--- src/rtl/add_32_serial.sv ---
// -----------------------------------------------------------------------------
// add_32_serial
//
// Multi-cycle adder for the ALU path where a single-cycle WIDTH-bit carry
// chain does not close timing. An accepted start latches both operands and the
// carry-in. One SLICE-bit slice is then added per clock, least significant
// slice first. The carry between slices is held in a register. After NSLICE
// add cycles the sum and flags are presented together with a one-cycle done
// pulse. They hold until the next accepted start.
//
// Ports
//   clk       rising-edge clock
//   rst       asynchronous, active-high reset
//   start     request; sampled only in IDLE or in the DONE cycle
//   cin       carry into bit 0, latched on accepted start
//   in0, in1  operands A and B, latched on accepted start
//   busy      high while slices are being added
//   done      single-cycle pulse; out and flags valid
//   out       A + B + cin mod 2^WIDTH (partial while busy)
//   carryout  carry out of bit WIDTH-1
//   overflow  signed two's-complement overflow
//   zero      high when out == 0
// -----------------------------------------------------------------------------
module add_32_serial #(
    parameter int WIDTH = 32,   // must be an integer multiple of SLICE
    parameter int SLICE = 8
) (
    input  logic             clk,
    input  logic             rst,
    input  logic             start,
    input  logic             cin,
    input  logic [WIDTH-1:0] in0,
    input  logic [WIDTH-1:0] in1,
    output logic             busy,
    output logic             done,
    output logic [WIDTH-1:0] out,
    output logic             carryout,
    output logic             overflow,
    output logic             zero
);

    localparam int NSLICE = WIDTH / SLICE;
    localparam int KW     = (NSLICE > 1) ? $clog2(NSLICE) : 1;
    localparam logic [KW-1:0] K_LAST = KW'(NSLICE - 1);

    typedef enum logic [1:0] {
        S_IDLE,
        S_RUN,
        S_DONE
    } state_t;

    state_t           state_q, state_d;
    logic [WIDTH-1:0] a_q, a_d;
    logic [WIDTH-1:0] b_q, b_d;
    logic             carry_q, carry_d;
    logic [KW-1:0]    k_q, k_d;
    logic [WIDTH-1:0] out_d;
    logic             busy_d, done_d, carryout_d, overflow_d, zero_d;

    logic             load;
    logic [SLICE-1:0] a_slice, b_slice;
    logic [SLICE:0]   slice_sum;    // {carry, sum} of the current slice
    logic [WIDTH-1:0] out_merged;   // out with the current slice written in

    // -------------------------------------------------------------------------
    // Next-state and datapath logic
    // -------------------------------------------------------------------------
    always_comb begin
        // NOTE: every signal gets a default before the case statement, so that
        // no path leaves a variable unassigned and no latch is inferred.
        state_d    = state_q;
        a_d        = a_q;
        b_d        = b_q;
        carry_d    = carry_q;
        k_d        = k_q;
        out_d      = out;
        busy_d     = busy;
        done_d     = 1'b0;
        carryout_d = carryout;
        overflow_d = overflow;
        zero_d     = zero;

        a_slice    = a_q[k_q*SLICE +: SLICE];
        b_slice    = b_q[k_q*SLICE +: SLICE];
        slice_sum  = {1'b0, a_slice} + {1'b0, b_slice} + {{SLICE{1'b0}}, carry_q};
        out_merged = out;
        out_merged[k_q*SLICE +: SLICE] = slice_sum[SLICE-1:0];

        // A start is accepted from IDLE and from the DONE cycle (back-to-back).
        load = start && ((state_q == S_IDLE) || (state_q == S_DONE));

        case (state_q)
            S_IDLE: ;
            S_RUN: begin
                out_d   = out_merged;
                carry_d = slice_sum[SLICE];
                if (k_q == K_LAST) begin
                    // The final slice holds the sign bit of the result.
                    carryout_d = slice_sum[SLICE];
                    overflow_d = (a_q[WIDTH-1] == b_q[WIDTH-1]) &&
                                 (slice_sum[SLICE-1] != a_q[WIDTH-1]);
                    zero_d     = (out_merged == '0);
                    k_d        = '0;
                    busy_d     = 1'b0;
                    done_d     = 1'b1;
                    state_d    = S_DONE;
                end else begin
                    k_d = k_q + 1'b1;
                end
            end
            S_DONE:  state_d = S_IDLE;
            default: state_d = S_IDLE;
        endcase

        // Accepting a start clears the previous result and its flags.
        if (load) begin
            a_d        = in0;
            b_d        = in1;
            carry_d    = cin;
            k_d        = '0;
            out_d      = '0;
            carryout_d = 1'b0;
            overflow_d = 1'b0;
            zero_d     = 1'b0;
            busy_d     = 1'b1;
            state_d    = S_RUN;
        end
    end

    // -------------------------------------------------------------------------
    // State register
    // -------------------------------------------------------------------------
    // NOTE: every register, including the operand latches, is reset so that
    // no X can reach the outputs after reset, even mid-operation.
    always_ff @(posedge clk or posedge rst) begin
        if (rst) begin
            state_q  <= S_IDLE;
            a_q      <= '0;
            b_q      <= '0;
            carry_q  <= 1'b0;
            k_q      <= '0;
            out      <= '0;
            busy     <= 1'b0;
            done     <= 1'b0;
            carryout <= 1'b0;
            overflow <= 1'b0;
            zero     <= 1'b0;
        end else begin
            // NOTE: non-blocking assignments, so that every register samples
            // the values from before the edge regardless of statement order.
            state_q  <= state_d;
            a_q      <= a_d;
            b_q      <= b_d;
            carry_q  <= carry_d;
            k_q      <= k_d;
            out      <= out_d;
            busy     <= busy_d;
            done     <= done_d;
            carryout <= carryout_d;
            overflow <= overflow_d;
            zero     <= zero_d;
        end
    end

endmodule

--- config.mk ---
export PLATFORM = asap7
export DESIGN_NAME = add_32_serial
export DESIGN_NICKNAME = d
export VERILOG_FILES = /design/src/rtl/add_32_serial.sv
export SDC_FILE = /design/constraint.sdc
export NUM_CORES = 1
export LEC_CHECK = 0
export BUFFER_PORTS_ARGS = -buffer_cell BUFx2_ASAP7_75t_R
export CAP_MARGIN = 20
export CORE_MARGIN = 1
export CORE_UTILIZATION = 48
export CORNER = BC
export DETAILED_ROUTE_END_ITERATION = 6
export PLACE_DENSITY = 0.7
export SLEW_MARGIN = 20
export SYNTH_ARGS = -nofsm -noshare
export SYNTH_HDL_FRONTEND = slang
export SYNTH_SLANG_ARGS = --single-unit
--- constraint.sdc ---
# times in ps, capacitances in fF
create_clock -name clk -period 790 [get_ports clk]
set_input_delay 118.5 -clock clk [delete_from_list [all_inputs] [get_ports clk]]
set_output_delay 118.5 -clock clk [all_outputs]
set_load 1 [all_outputs]
After elaboration in Yosys (flattened, before gate mapping)
Index checks and enable logic that the tools add are counted.

operators by class
  mux-type cells = 25
  div/mod/pow operators = 0
  reduce and logical (&&, ||, !) cells = 9
  multipliers = 0
  shifts and indexed selects = 4
  $add $sub $neg = 4
  magnitude comparators = 0
  eq/ne operators = 7
  bitwise gates (word level) = 0

operators with widths
  operator                                                                 count
  32-bit 2-to-1 mux                                                        2
  32-bit by 6-bit variable part select with 8-bit output                   2
  5-bit negation with 34-bit output                                        1
  8-bit by 34-bit variable shift with 32-bit output, first input constant  1
  8-bit by 34-bit variable part select with 32-bit output                  1
  32-bit bitwise mux                                                       1
  32-bit logical NOT                                                       1
  1-bit 2-to-1 mux                                                         16
  2-bit 2-to-1 mux                                                         5
  8-bit by 8-bit adder with 9-bit output                                   1
  9-bit by 1-bit adder with 9-bit output                                   1
  2-bit equality test, second input constant                               2
  2-bit one-hot mux with 2 select lines                                    1
  2-bit AND reduction                                                      2
  2-bit nonzero test                                                       2
  3-bit != test, second input constant                                     1
  2-bit by 1-bit adder with 2-bit output, second input constant            1
  2-bit by 1-bit equality test with 1-bit output, second input constant    1
  1-bit logical AND                                                        2
  2-bit logical NOT                                                        1
  2-bit != test, second input constant                                     1
  1-bit equality test                                                      1
  1-bit logical OR                                                         1
  1-bit != test                                                            1

word-level totals
  output and inout port bits = 37
  memories = 0
  bits in latches = 0
  word-level logic and storage cells = 60
  memory bits (writable) = 0
  flip-flop bits (word level) = 106
  memory bits (read-only) = 0

Logic depth before layout (Yosys ltp)
Gate-level depths: netlist of the first run.

  depth in word-level cells = 9
  depth in mapped cells = 20
  depth with buffers taken out = 15

Least setup slack after synthesis of the first run
Ideal clock, no wire load.

  kind = register -> register
  start = register k_q[1]
  end = register zero
  arrival = 431.7 ps
  stages on the path, launching flop included = 21
  path slack = 353.1 ps
  library setup time = 5.2 ps
  required time = 784.8 ps
  path buffers = 5
  cell sequence = DFFASRHQNx1 > BUFx6f > BUFx6f > BUFx3 > BUFx2 > NAND2x1 > OA211x2 > AO21x1 > FAx1 > INVx1 > FAx1 > BUFx2 > AND2x2 > AO21x1 > AO22x1 > AO32x1 > OA211x2 > OA211x2 > AND4x1 > AND5x1 > AO21x2

on the way
  word-level cells in the longest chain between the ends = 9
  elaborated cells between the ends (all ways) = 15
  classes of those cells = 3 x add/sub; 1 x eq/ne; 4 x shift; 4 x mux; 3 x reduce/logical

RTL lines
  item                                                                       line    RTL
  start: declaration                                                         56      logic [KW-1:0] k_q, k_d;
  start signal: assignment                                                   155     k_q <= k_d;
  32-bit by 6-bit variable part select with 8-bit output (on tied branches)  83, 84
  8-bit by 8-bit adder with 9-bit output                                     85      slice_sum = {1'b0, a_slice} + {1'b0, b_slice} + {{SLICE{1'b0}}, carry_q};
  9-bit by 1-bit adder with 9-bit output                                     85
  8-bit by 34-bit variable part select with 32-bit output                    87      out_merged[k_q*SLICE +: SLICE] = slice_sum[SLICE-1:0];
  32-bit bitwise mux                                                         87
  32-bit logical NOT                                                         102     zero_d = (out_merged == '0);
  1-bit 2-to-1 mux                                                           97      if (k_q == K_LAST) begin
  1-bit 2-to-1 mux                                                           92      case (state_q)
  1-bit 2-to-1 mux                                                           116     if (load) begin
  end signal: assignment                                                     161     zero <= zero_d;
  end: declaration                                                           39      output logic zero

Parallel ways exist; a longest one is shown, timed or not. The select of a mux whose other input is x is not followed.
A chain may end at the register's enable or synchronous reset.

Worst setup path after layout of the first run
Ends and elaborated chain as after synthesis.

==> results of run 1 <==
[through the flow]
stage | std cells | setup slack, ps
finish | 893 | 233
global route | 893 | 217
global placement | 877 | 251
floorplan | 707 | 353
CTS | 893 | 239
detailed placement | 877 | 240
[critical path: cells and delay by family, from the launching register on]
family / cells / cell delay [ps]
AOI/OAI and AO/OA: 8 / 164
adders and majority gates: 2 / 140
DFF: 1 / 104
and+or+nand+nor: 3 / 70
buffers and inverters: 2 / 62
[final timing paths]
kind	endpoint	slack [ps]	cells past startpoint
max reg2reg	zero	233	15
max	zero	233	15
min in group asynchronous	busy	92	2
max in group asynchronous	b_q[17]	584	3
min reg2reg	out[30]	40	1
min	out[30]	40	1
[sequential cells by signal, indices dropped and copies added (netlist names)]
| signal | flops |
|---|---|
| a_q | 32 |
| b_q | 32 |
| out | 32 |
| k_q | 2 |
| state_q | 2 |
| busy | 1 |
| carry_q | 1 |
| carryout | 1 |
| done | 1 |
| overflow | 1 |
| zero | 1 |
[cells by family (layout without fill, tap and decap cells)]
family                   after synthesis  count (layout)  synth area share, %
flip-flops                           106             106                 44.5
buffers and inverters                101             187                 7.10
AO/OA/AOI/OAI                        204             204                 28.3
other                                  1             106               0.0484
XOR/XNOR                               8               8                 1.44
AND/OR/NAND/NOR                      177             177                 17.8
adder cells (fa/ha/maj)                5               5                0.888
[routing by layer]
layer	vias up	part of all wire, %
M3	379	48
M1	2327	-
M5	0	3.1
M2	3435	39
M4	58	9.5
M7	-	0
M6	0	0
[layout by cell type (no fill, tap or decap), types with 8 or more instances in the layout]
| master | count |
|---|---|
| AND2x2 | 34 |
| AND3x1 | 15 |
| AO211x2 | 15 |
| AO21x1 | 24 |
| AOI211x1 | 9 |
| BUFx2 | 107 |
| BUFx4 | 9 |
| DFFASRHQNx1 | 106 |
| INVx1 | 60 |
| NAND2x1 | 78 |
| OA211x2 | 25 |
| OA21x2 | 72 |
| OAI21x1 | 8 |
| OAI22x1 | 32 |
| OR2x2 | 25 |
| TIEHIx1 | 106 |
[area by class of cell]
class | count | area (sq um)
Inverter | 63 | 2.87
Sequential cell | 106 | 40.2
Multi-Input combinational cell | 394 | 43.8
Clock inverter | 1 | 0.0875
Fill cell | 1017 | 80.4
Clock buffer | 15 | 1.66
Tie cell | 106 | 4.64
Timing Repair Buffer | 108 | 7.93
Tap cell | 100 | 2.92
==> flow_metrics.env, run 1 <==
export IMPL_design_area_sq_um=104
export IMPL_r2r_start="k_q[1]"
export IMPL_worstSetupEndpointType="register"
export IMPL_grt_max_degree=65
export IMPL_ios=105
export IMPL_cpMaxStageDelayCell="FAx1"
export IMPL_final_util_pct=56.4
export IMPL_antennaDiodeCount=0
export IMPL_cap_violations=0
export IMPL_max_stage_delay_ps=117
export IMPL_cts_setup_buffers=0
export IMPL_drc=0
export IMPL_crit_arrival_ps=609
export IMPL_cts_resized=0
export IMPL_cts_tree="done"
export IMPL_ys_seq_area_share_pct=44.5
export IMPL_via_count=6199
export IMPL_synth_area_sq_um=90.4
export IMPL_status="finished clean"
export IMPL_use_m3_pct=17.9
export IMPL_synthMostInstantiatedCell="DFFASRHQNx1"
export IMPL_async_reset_ff_share_pct=100
export IMPL_grt_usage_pct=9.10
export IMPL_start_util_pct=49.0
export IMPL_port_buffers=104
export IMPL_path_max_fanout=34
export IMPL_drt_m2_wl_um=710
export IMPL_ant_nets=0
export IMPL_grt_pass1_vias=5851
export IMPL_finalMaxSlewViolations=0
export IMPL_clock_sinks=106
export IMPL_cts_made_buffers=9
export IMPL_synth_cell_type_count=44
export IMPL_required_ps=842
export IMPL_holdBufCountCts=0
export IMPL_period_minus_slack_ps=557
export IMPL_yosysTopAreaCellShare_pct=44.5
export IMPL_design_core_area_sq_um=184
export IMPL_wire_per_inst_um=2.03
export IMPL_netlist_top_cells_count="DFFASRHQNx1, NAND2x1, OA21x2"
export IMPL_synth_top_flop_cell="DFFASRHQNx1"
export IMPL_path_class="reg2reg"
export IMPL_min_path_type="reg2reg"
export IMPL_synth_seq_cells=106
export IMPL_rsz0062_at_grt="false"
export IMPL_max_slew_margin_pct=33.5
export IMPL_grtUsagem4_pct=2.79
export IMPL_rows=50
export IMPL_skew_ps=3.43
export IMPL_drt_first_pass_iters=4
export IMPL_clockRootBuffer="BUFx4"
export IMPL_gp_congestion=0.594
export IMPL_hold_viol=0
export IMPL_hpwl_um=1360
export IMPL_die_w_um=15.7
export IMPL_placed_area_sq_um=102
export IMPL_m4RoutedLength_um=172
export IMPL_worst_pin_slew_ps=213
export IMPL_crit_path_cell_trace="INVx5, OAI21x1, AO21x1, FAx1, INVx1, FAx1, AND2x2, AO21x1, AO22x1, AO32x1, OA211x2, OA211x2, AND4x1, AND5x1, AO21x2"
export IMPL_critPathLaunch="k_q[1]"
export IMPL_die_y_um=15.7
export IMPL_grt_m2_usage_pct=21.7
export IMPL_wl_um=1820
export IMPL_wl_m3_um=877
export IMPL_setup_viol=0
export IMPL_overflow=0
export IMPL_layout_nets=858
export IMPL_clkLatencyLatePin_ps=50
export IMPL_vias_per_cell=6.94
export IMPL_areaGrowthSynthToFinish_pct=15.2
export IMPL_htreeDepth=3
export IMPL_path_clk_slew_ps=25
export IMPL_yosysWarnings=1
export IMPL_synth_area_leaders="DFFASRHQNx1, OA21x2, NAND2x1"
export IMPL_finalCritPeriodShare_pct=70.5
export IMPL_drtIter0Drc=228
export IMPL_fin_setup_tns_ps=0
export IMPL_hold_ws_ps=39.8
export IMPL_synth_avg_cell_area_sq_um=0.150
export IMPL_hold_path_startpoint="out[30]"
export IMPL_grt_pass1_wl_um=2890
export IMPL_die_area_sq_um=247
export IMPL_syn_instance_count=602
export IMPL_drive_above_1_share_pct=40.1
export IMPL_synth_largest_area_cell="DFFASRHQNx1"
export IMPL_start_kind="register"
export IMPL_max_freq_ghz=1.79
export IMPL_cts_buffer_depth=2
export IMPL_top_usage_layer="M2"
Power of run 1 is not shown: default switching activity piles up to over one toggle a cycle in this logic, so the estimate is an artifact.
==> run 2: changes to the inputs <==
--- a/config.mk
+++ b/config.mk
@@ -11,7 +11,7 @@
 export CORE_UTILIZATION = 48
 export CORNER = BC
 export DETAILED_ROUTE_END_ITERATION = 6
-export PLACE_DENSITY = 0.7
+export PLACE_DENSITY = 0.73
 export SLEW_MARGIN = 20
 export SYNTH_ARGS = -nofsm -noshare
 export SYNTH_HDL_FRONTEND = slang
==> constraint.sdc (replaced) <==
# times in ps, capacitances in fF
create_clock -name clk -period 480 [get_ports clk]
set_input_delay 72 -clock clk [delete_from_list [all_inputs] [get_ports clk]]
set_output_delay 72 -clock clk [all_outputs]
set_load 1 [all_outputs]
==> run 2 against run 1 <==
Global-route usage grew 0.10 points. Routed wire length grew 0.83%. Clock-buffer cell count shrank 1. Sequential share of layout area shrank 0.26 points. Setup slack lost 190 ps. Sequential cell count is the same. Core utilization grew 0.39 points. Critical path depth shrank 3. Via count grew 1.1%. Cell area grew 0.69%. Final cell count grew 0.45%. Clock skew grew 0.42 ps. Largest cell class unchanged.
==> flow_metrics.env, run 2 (same netlist as run 1, synthesis figures left out) <==
export IMPL_path_clk_slew_ps=23
export IMPL_start_util_pct=49.0
export IMPL_gp_congestion=0.596
export IMPL_status="finished clean"
export IMPL_port_buffers=104
export IMPL_r2r_start="k_q[1]"
export IMPL_hold_path_startpoint="in1[11]"
export IMPL_die_w_um=15.7
export IMPL_cap_violations=0
export IMPL_layout_common_cells="DFFASRHQNx1, TIEHIx1, BUFx2"
export IMPL_cts_buffer_depth=2
export IMPL_rsz0062_at_grt="false"
export IMPL_wire_per_inst_um=2.04
export IMPL_clock_sinks=106
export IMPL_rows=50
export IMPL_ant_nets=0
export IMPL_wl_um=1830
export IMPL_die_y_um=15.7
export IMPL_hold_viol=0
export IMPL_ff2ff_path_depth=12
export IMPL_holdBufCountCts=0
export IMPL_drtIter0Drc=170
export IMPL_drc=0
export IMPL_rrSetupSlack_ps=39
export IMPL_clkLatencyLatePin_ps=51
export IMPL_finalMaxSlewViolations=0
export IMPL_drive_above_1_share_pct=40.4
export IMPL_num_fill_cells=951
export IMPL_worst_pin_slew_ps=171
export IMPL_cts_setup_buffers=0
export IMPL_path_max_fanout=15
export IMPL_reg_top3="a_q x32, b_q x32, out x32"
export IMPL_grt_max_degree=63
export IMPL_min_path_type="in2reg"
export IMPL_seqCellArea_sq_um=40.2
export IMPL_max_freq_ghz=2.27
export IMPL_required_ps=518
export IMPL_period_minus_slack_ps=441
export IMPL_finalCritPeriodShare_pct=91.9
export IMPL_multi_input_area_sq_um=43.8
export IMPL_fin_setup_tns_ps=0
export IMPL_grt_pass1_vias=5825
export IMPL_critPathLaunch="k_q[1]"
export IMPL_grt_usage_pct=9.21
export IMPL_cts_made_buffers=9
export IMPL_whs_endpoint="b_q[11]"
export IMPL_skew_ps=3.85
export IMPL_die_area_sq_um=247
export IMPL_grt_pass1_wl_um=2930
export IMPL_vias_per_cell=6.99
export IMPL_hpwl_um=1380
export IMPL_start_kind="register"
export IMPL_areaGrowthSynthToFinish_pct=16.0
export IMPL_htreeDepth=3
export IMPL_overflow=0
export IMPL_cts_tree="done"
export IMPL_max_slew_margin_pct=46.5
export IMPL_layout_nets=862
export IMPL_path_class="reg2reg"
export IMPL_drt_first_pass_iters=4
export IMPL_antennaDiodeCount=0
export IMPL_min_path_cells=2
export IMPL_design_core_area_sq_um=184
export IMPL_regToRegEndpoint="zero"
export IMPL_setup_viol=0
export IMPL_clockRootBuffer="BUFx4"
export IMPL_crit_arrival_ps=479
export IMPL_via_count=6269
export IMPL_cts_resized=0
export IMPL_worstSetupEndpointType="register"
export IMPL_ios=105
==> run 2: changes by cell type in the layout (fill, tap and decap cells not counted) <==
cell	previous run	this run
INVx5	1	2
BUFx2	107	105
BUFx3	4	6
BUFx8	3	2
BUFx6f	0	2
BUFx12	0	2
==> run 2: area by class of cell <==
class / instances / area share (%)
Inverter: 63 / 2.74
Timing Repair Buffer: 112 / 8.02
Multi-Input combinational cell: 394 / 41.8
Clock inverter: 2 / 0.181
Clock buffer: 14 / 1.73
Tap cell: 100 / 2.78
Tie cell: 106 / 4.43
Sequential cell: 106 / 38.4
==> run 2: routing by layer <==
metal	global-route usage [%]	vias to the layer above	part of all wire, %	wire [um]
M7	0	-	0	0
M4	2.68	60	10	187
M1	-	2336	-	-
M2	21.7	3449	38	700
M6	0	0	0	0
M3	17.9	424	48	877
M5	2.98	0	3.7	67
==> run 2: worst max path at each step <==
stage	endpoint	slack, ps	depth (start not counted)
final	zero	39	12
after global routing	zero	25	12
after CTS	zero	41	12
after detailed placement	zero	45	12
after global placement	zero	50	12
after floorplan	zero	43	20
==> run 2: critical path, stage by stage, from the launching register on <==
cell         delay (ps)
DFFASRHQNx1          82
INVx5                24
OAI21x1              14
AO21x1               20
FAx1                105
AO32x1               37
AO21x1               15
AND4x1               19
OA211x2              19
OA211x2              20
AND4x1               22
AND5x1               30
AO21x2               16
==> run 2: per-stage QoR <==
stage	hold slack [ps]	setup WS, ps	area (sq um)	utilization [%]	std cells
3_5_place_dp	40.4	44.9	103	55.7	881
2_1_floorplan	37.6	43.1	94.9	-	707
5_1_grt	29.3	24.9	105	56.8	897
3_3_place_gp	39.8	49.8	103	55.7	881
4_1_cts	31.5	40.6	105	56.8	897
6_report	32.7	39.0	105	56.8	897
Power of run 2 is left out for the same reason.
==> run 3: changes to the inputs <==
--- a/config.mk
+++ b/config.mk
@@ -12,6 +12,7 @@
 export CORNER = BC
 export DETAILED_ROUTE_END_ITERATION = 6
 export PLACE_DENSITY = 0.73
+export REMOVE_ABC_BUFFERS = 1
 export SLEW_MARGIN = 20
 export SYNTH_ARGS = -nofsm -noshare
 export SYNTH_HDL_FRONTEND = slang
==> run 3 against run 2 <==
Critical path type unchanged. Setup slack improved by 2.2 ps. Clock skew increased by 1.0 ps. Fmax increased by 0.49%. Sequential cell count unchanged. Final cell count increased by 0.45%. Routed wire length increased by 2.0%. Largest cell class unchanged.
==> flow_metrics.env, run 3 (same netlist as run 1, synthesis figures left out) <==
export IMPL_rsz0062_at_grt="false"
export IMPL_path_class="reg2reg"
export IMPL_dp_cells=883
export IMPL_grt_usage_pct=9.26
export IMPL_design_core_area_sq_um=184
export IMPL_wire_per_inst_um=2.07
export IMPL_path_buf_inv=1
export IMPL_worst_pin_slew_ps=239
export IMPL_grt_pass1_wl_um=2940
export IMPL_max_slew_margin_pct=25.2
export IMPL_antennaDiodeCount=0
export IMPL_clock_sinks=106
export IMPL_die_w_um=15.7
export IMPL_m4RoutedLength_um=179
export IMPL_grt_max_degree=72
export IMPL_cts_tree="done"
export IMPL_required_ps=518
export IMPL_drc=0
export IMPL_ant_nets=0
export IMPL_drt_first_pass_iters=4
export IMPL_hold_viol=0
export IMPL_cap_violations=0
export IMPL_holdBufCountCts=0
export IMPL_worstSetupEndpointType="register"
export IMPL_cp_top_family="compound AO/OA/AOI/OAI gates"
export IMPL_crit_arrival_ps=477
export IMPL_finalMaxSlewViolations=0
export IMPL_max_freq_ghz=2.28
export IMPL_path_clk_slew_ps=22
export IMPL_min_path_type="in2async"
export IMPL_die_y_um=15.7
export IMPL_crit_top_cell="OA211x2"
export IMPL_drtIter0Drc=174
export IMPL_cpMaxStageDelayCell="FAx1"
export IMPL_cts_resized=0
export IMPL_hold_ws_ps=20.6
export IMPL_finalNonFillerCells=901
export IMPL_gp_congestion=0.578
export IMPL_finalCritPeriodShare_pct=91.4
export IMPL_period_minus_slack_ps=439
export IMPL_overflow=0
export IMPL_drive_above_1_share_pct=40.7
export IMPL_skew_ps=4.86
export IMPL_layout_nets=866
export IMPL_vias_per_cell=7.06
export IMPL_grt_pass1_vias=5916
export IMPL_via_count=6358
export IMPL_die_area_sq_um=247
export IMPL_ios=105
export IMPL_cts_buffer_depth=2
export IMPL_wl_um=1870
export IMPL_cts_setup_buffers=0
export IMPL_cts_made_buffers=9
export IMPL_reg_top3="a_q x32, b_q x32, out x32"
export IMPL_path_max_fanout=27
export IMPL_layout_common_cells="DFFASRHQNx1, TIEHIx1, BUFx2"
export IMPL_start_kind="register"
export IMPL_clockRootBuffer="BUFx4"
export IMPL_max_stage_delay_ps=107
export IMPL_htreeDepth=3
export IMPL_areaGrowthSynthToFinish_pct=17.1
export IMPL_crit_path_cell_trace="INVx4, OA211x2, AO21x1, FAx1, AO32x1, AO21x1, AND4x1, OA211x2, OA211x2, AND4x1, AND5x1, AO21x2"
export IMPL_start_util_pct=49.0
export IMPL_clkLatencyLatePin_ps=52
export IMPL_status="finished clean"
export IMPL_hpwl_um=1380
export IMPL_final_util_pct=57.3
export IMPL_wl_m3_um=931
export IMPL_setup_viol=0
export IMPL_rows=50
export IMPL_drt_m2_wl_um=686
export IMPL_port_buffers=104
==> run 3: cell count changes in the layout (fill, tap and decap cells not counted), moves of 2 or more <==
cell	before	now
BUFx12	2	4
BUFx3	6	8
BUFx16f	0	2
INVx3	0	2
==> run 3: final timing paths <==
path                              start      end  slack (ps)  cells past startpoint
worst max-delay path             k_q[0]     zero          41                     12
worst min-delay path                rst  b_q[14]          21                      2
worst max register to register   k_q[0]     zero          41                     12
worst min register to register  out[30]  out[30]          40                      1
max in group asynchronous           rst   out[4]         341                      5
min in group clk                in1[17]  b_q[17]          32                      2
==> run 3: cell type report <==
cell class,instances,area (sq um)
clock buffer,14,2.03
inverter,63,2.87
tie,106,4.64
clock inverter,2,0.146
tap,100,2.92
timing repair buffer,116,9.21
multi-input combinational,394,43.8
fill,952,78.7
sequential,106,40.2
==> run 3: routing by layer <==
layer	part of all wire (%)	vias up	track usage, %
M7	0	-	0
M6	0	0	0
M5	3.8	0	3.12
M4	9.6	73	2.36
M3	50	438	18.6
M2	37	3503	21.3
M1	-	2344	-
==> run 3: per-stage QoR <==
step / setup slack (ps) / TNS [ps] / area (sq um)
floorplan: -109 / -109 / 91.4
global placement: 57.2 / 0 / 103
detailed placement: 48.9 / 0 / 103
CTS: 45.6 / 0 / 105
global route: 28.6 / 0 / 106
finish: 41.1 / 0 / 106
Power of run 3 is left out for the same reason.
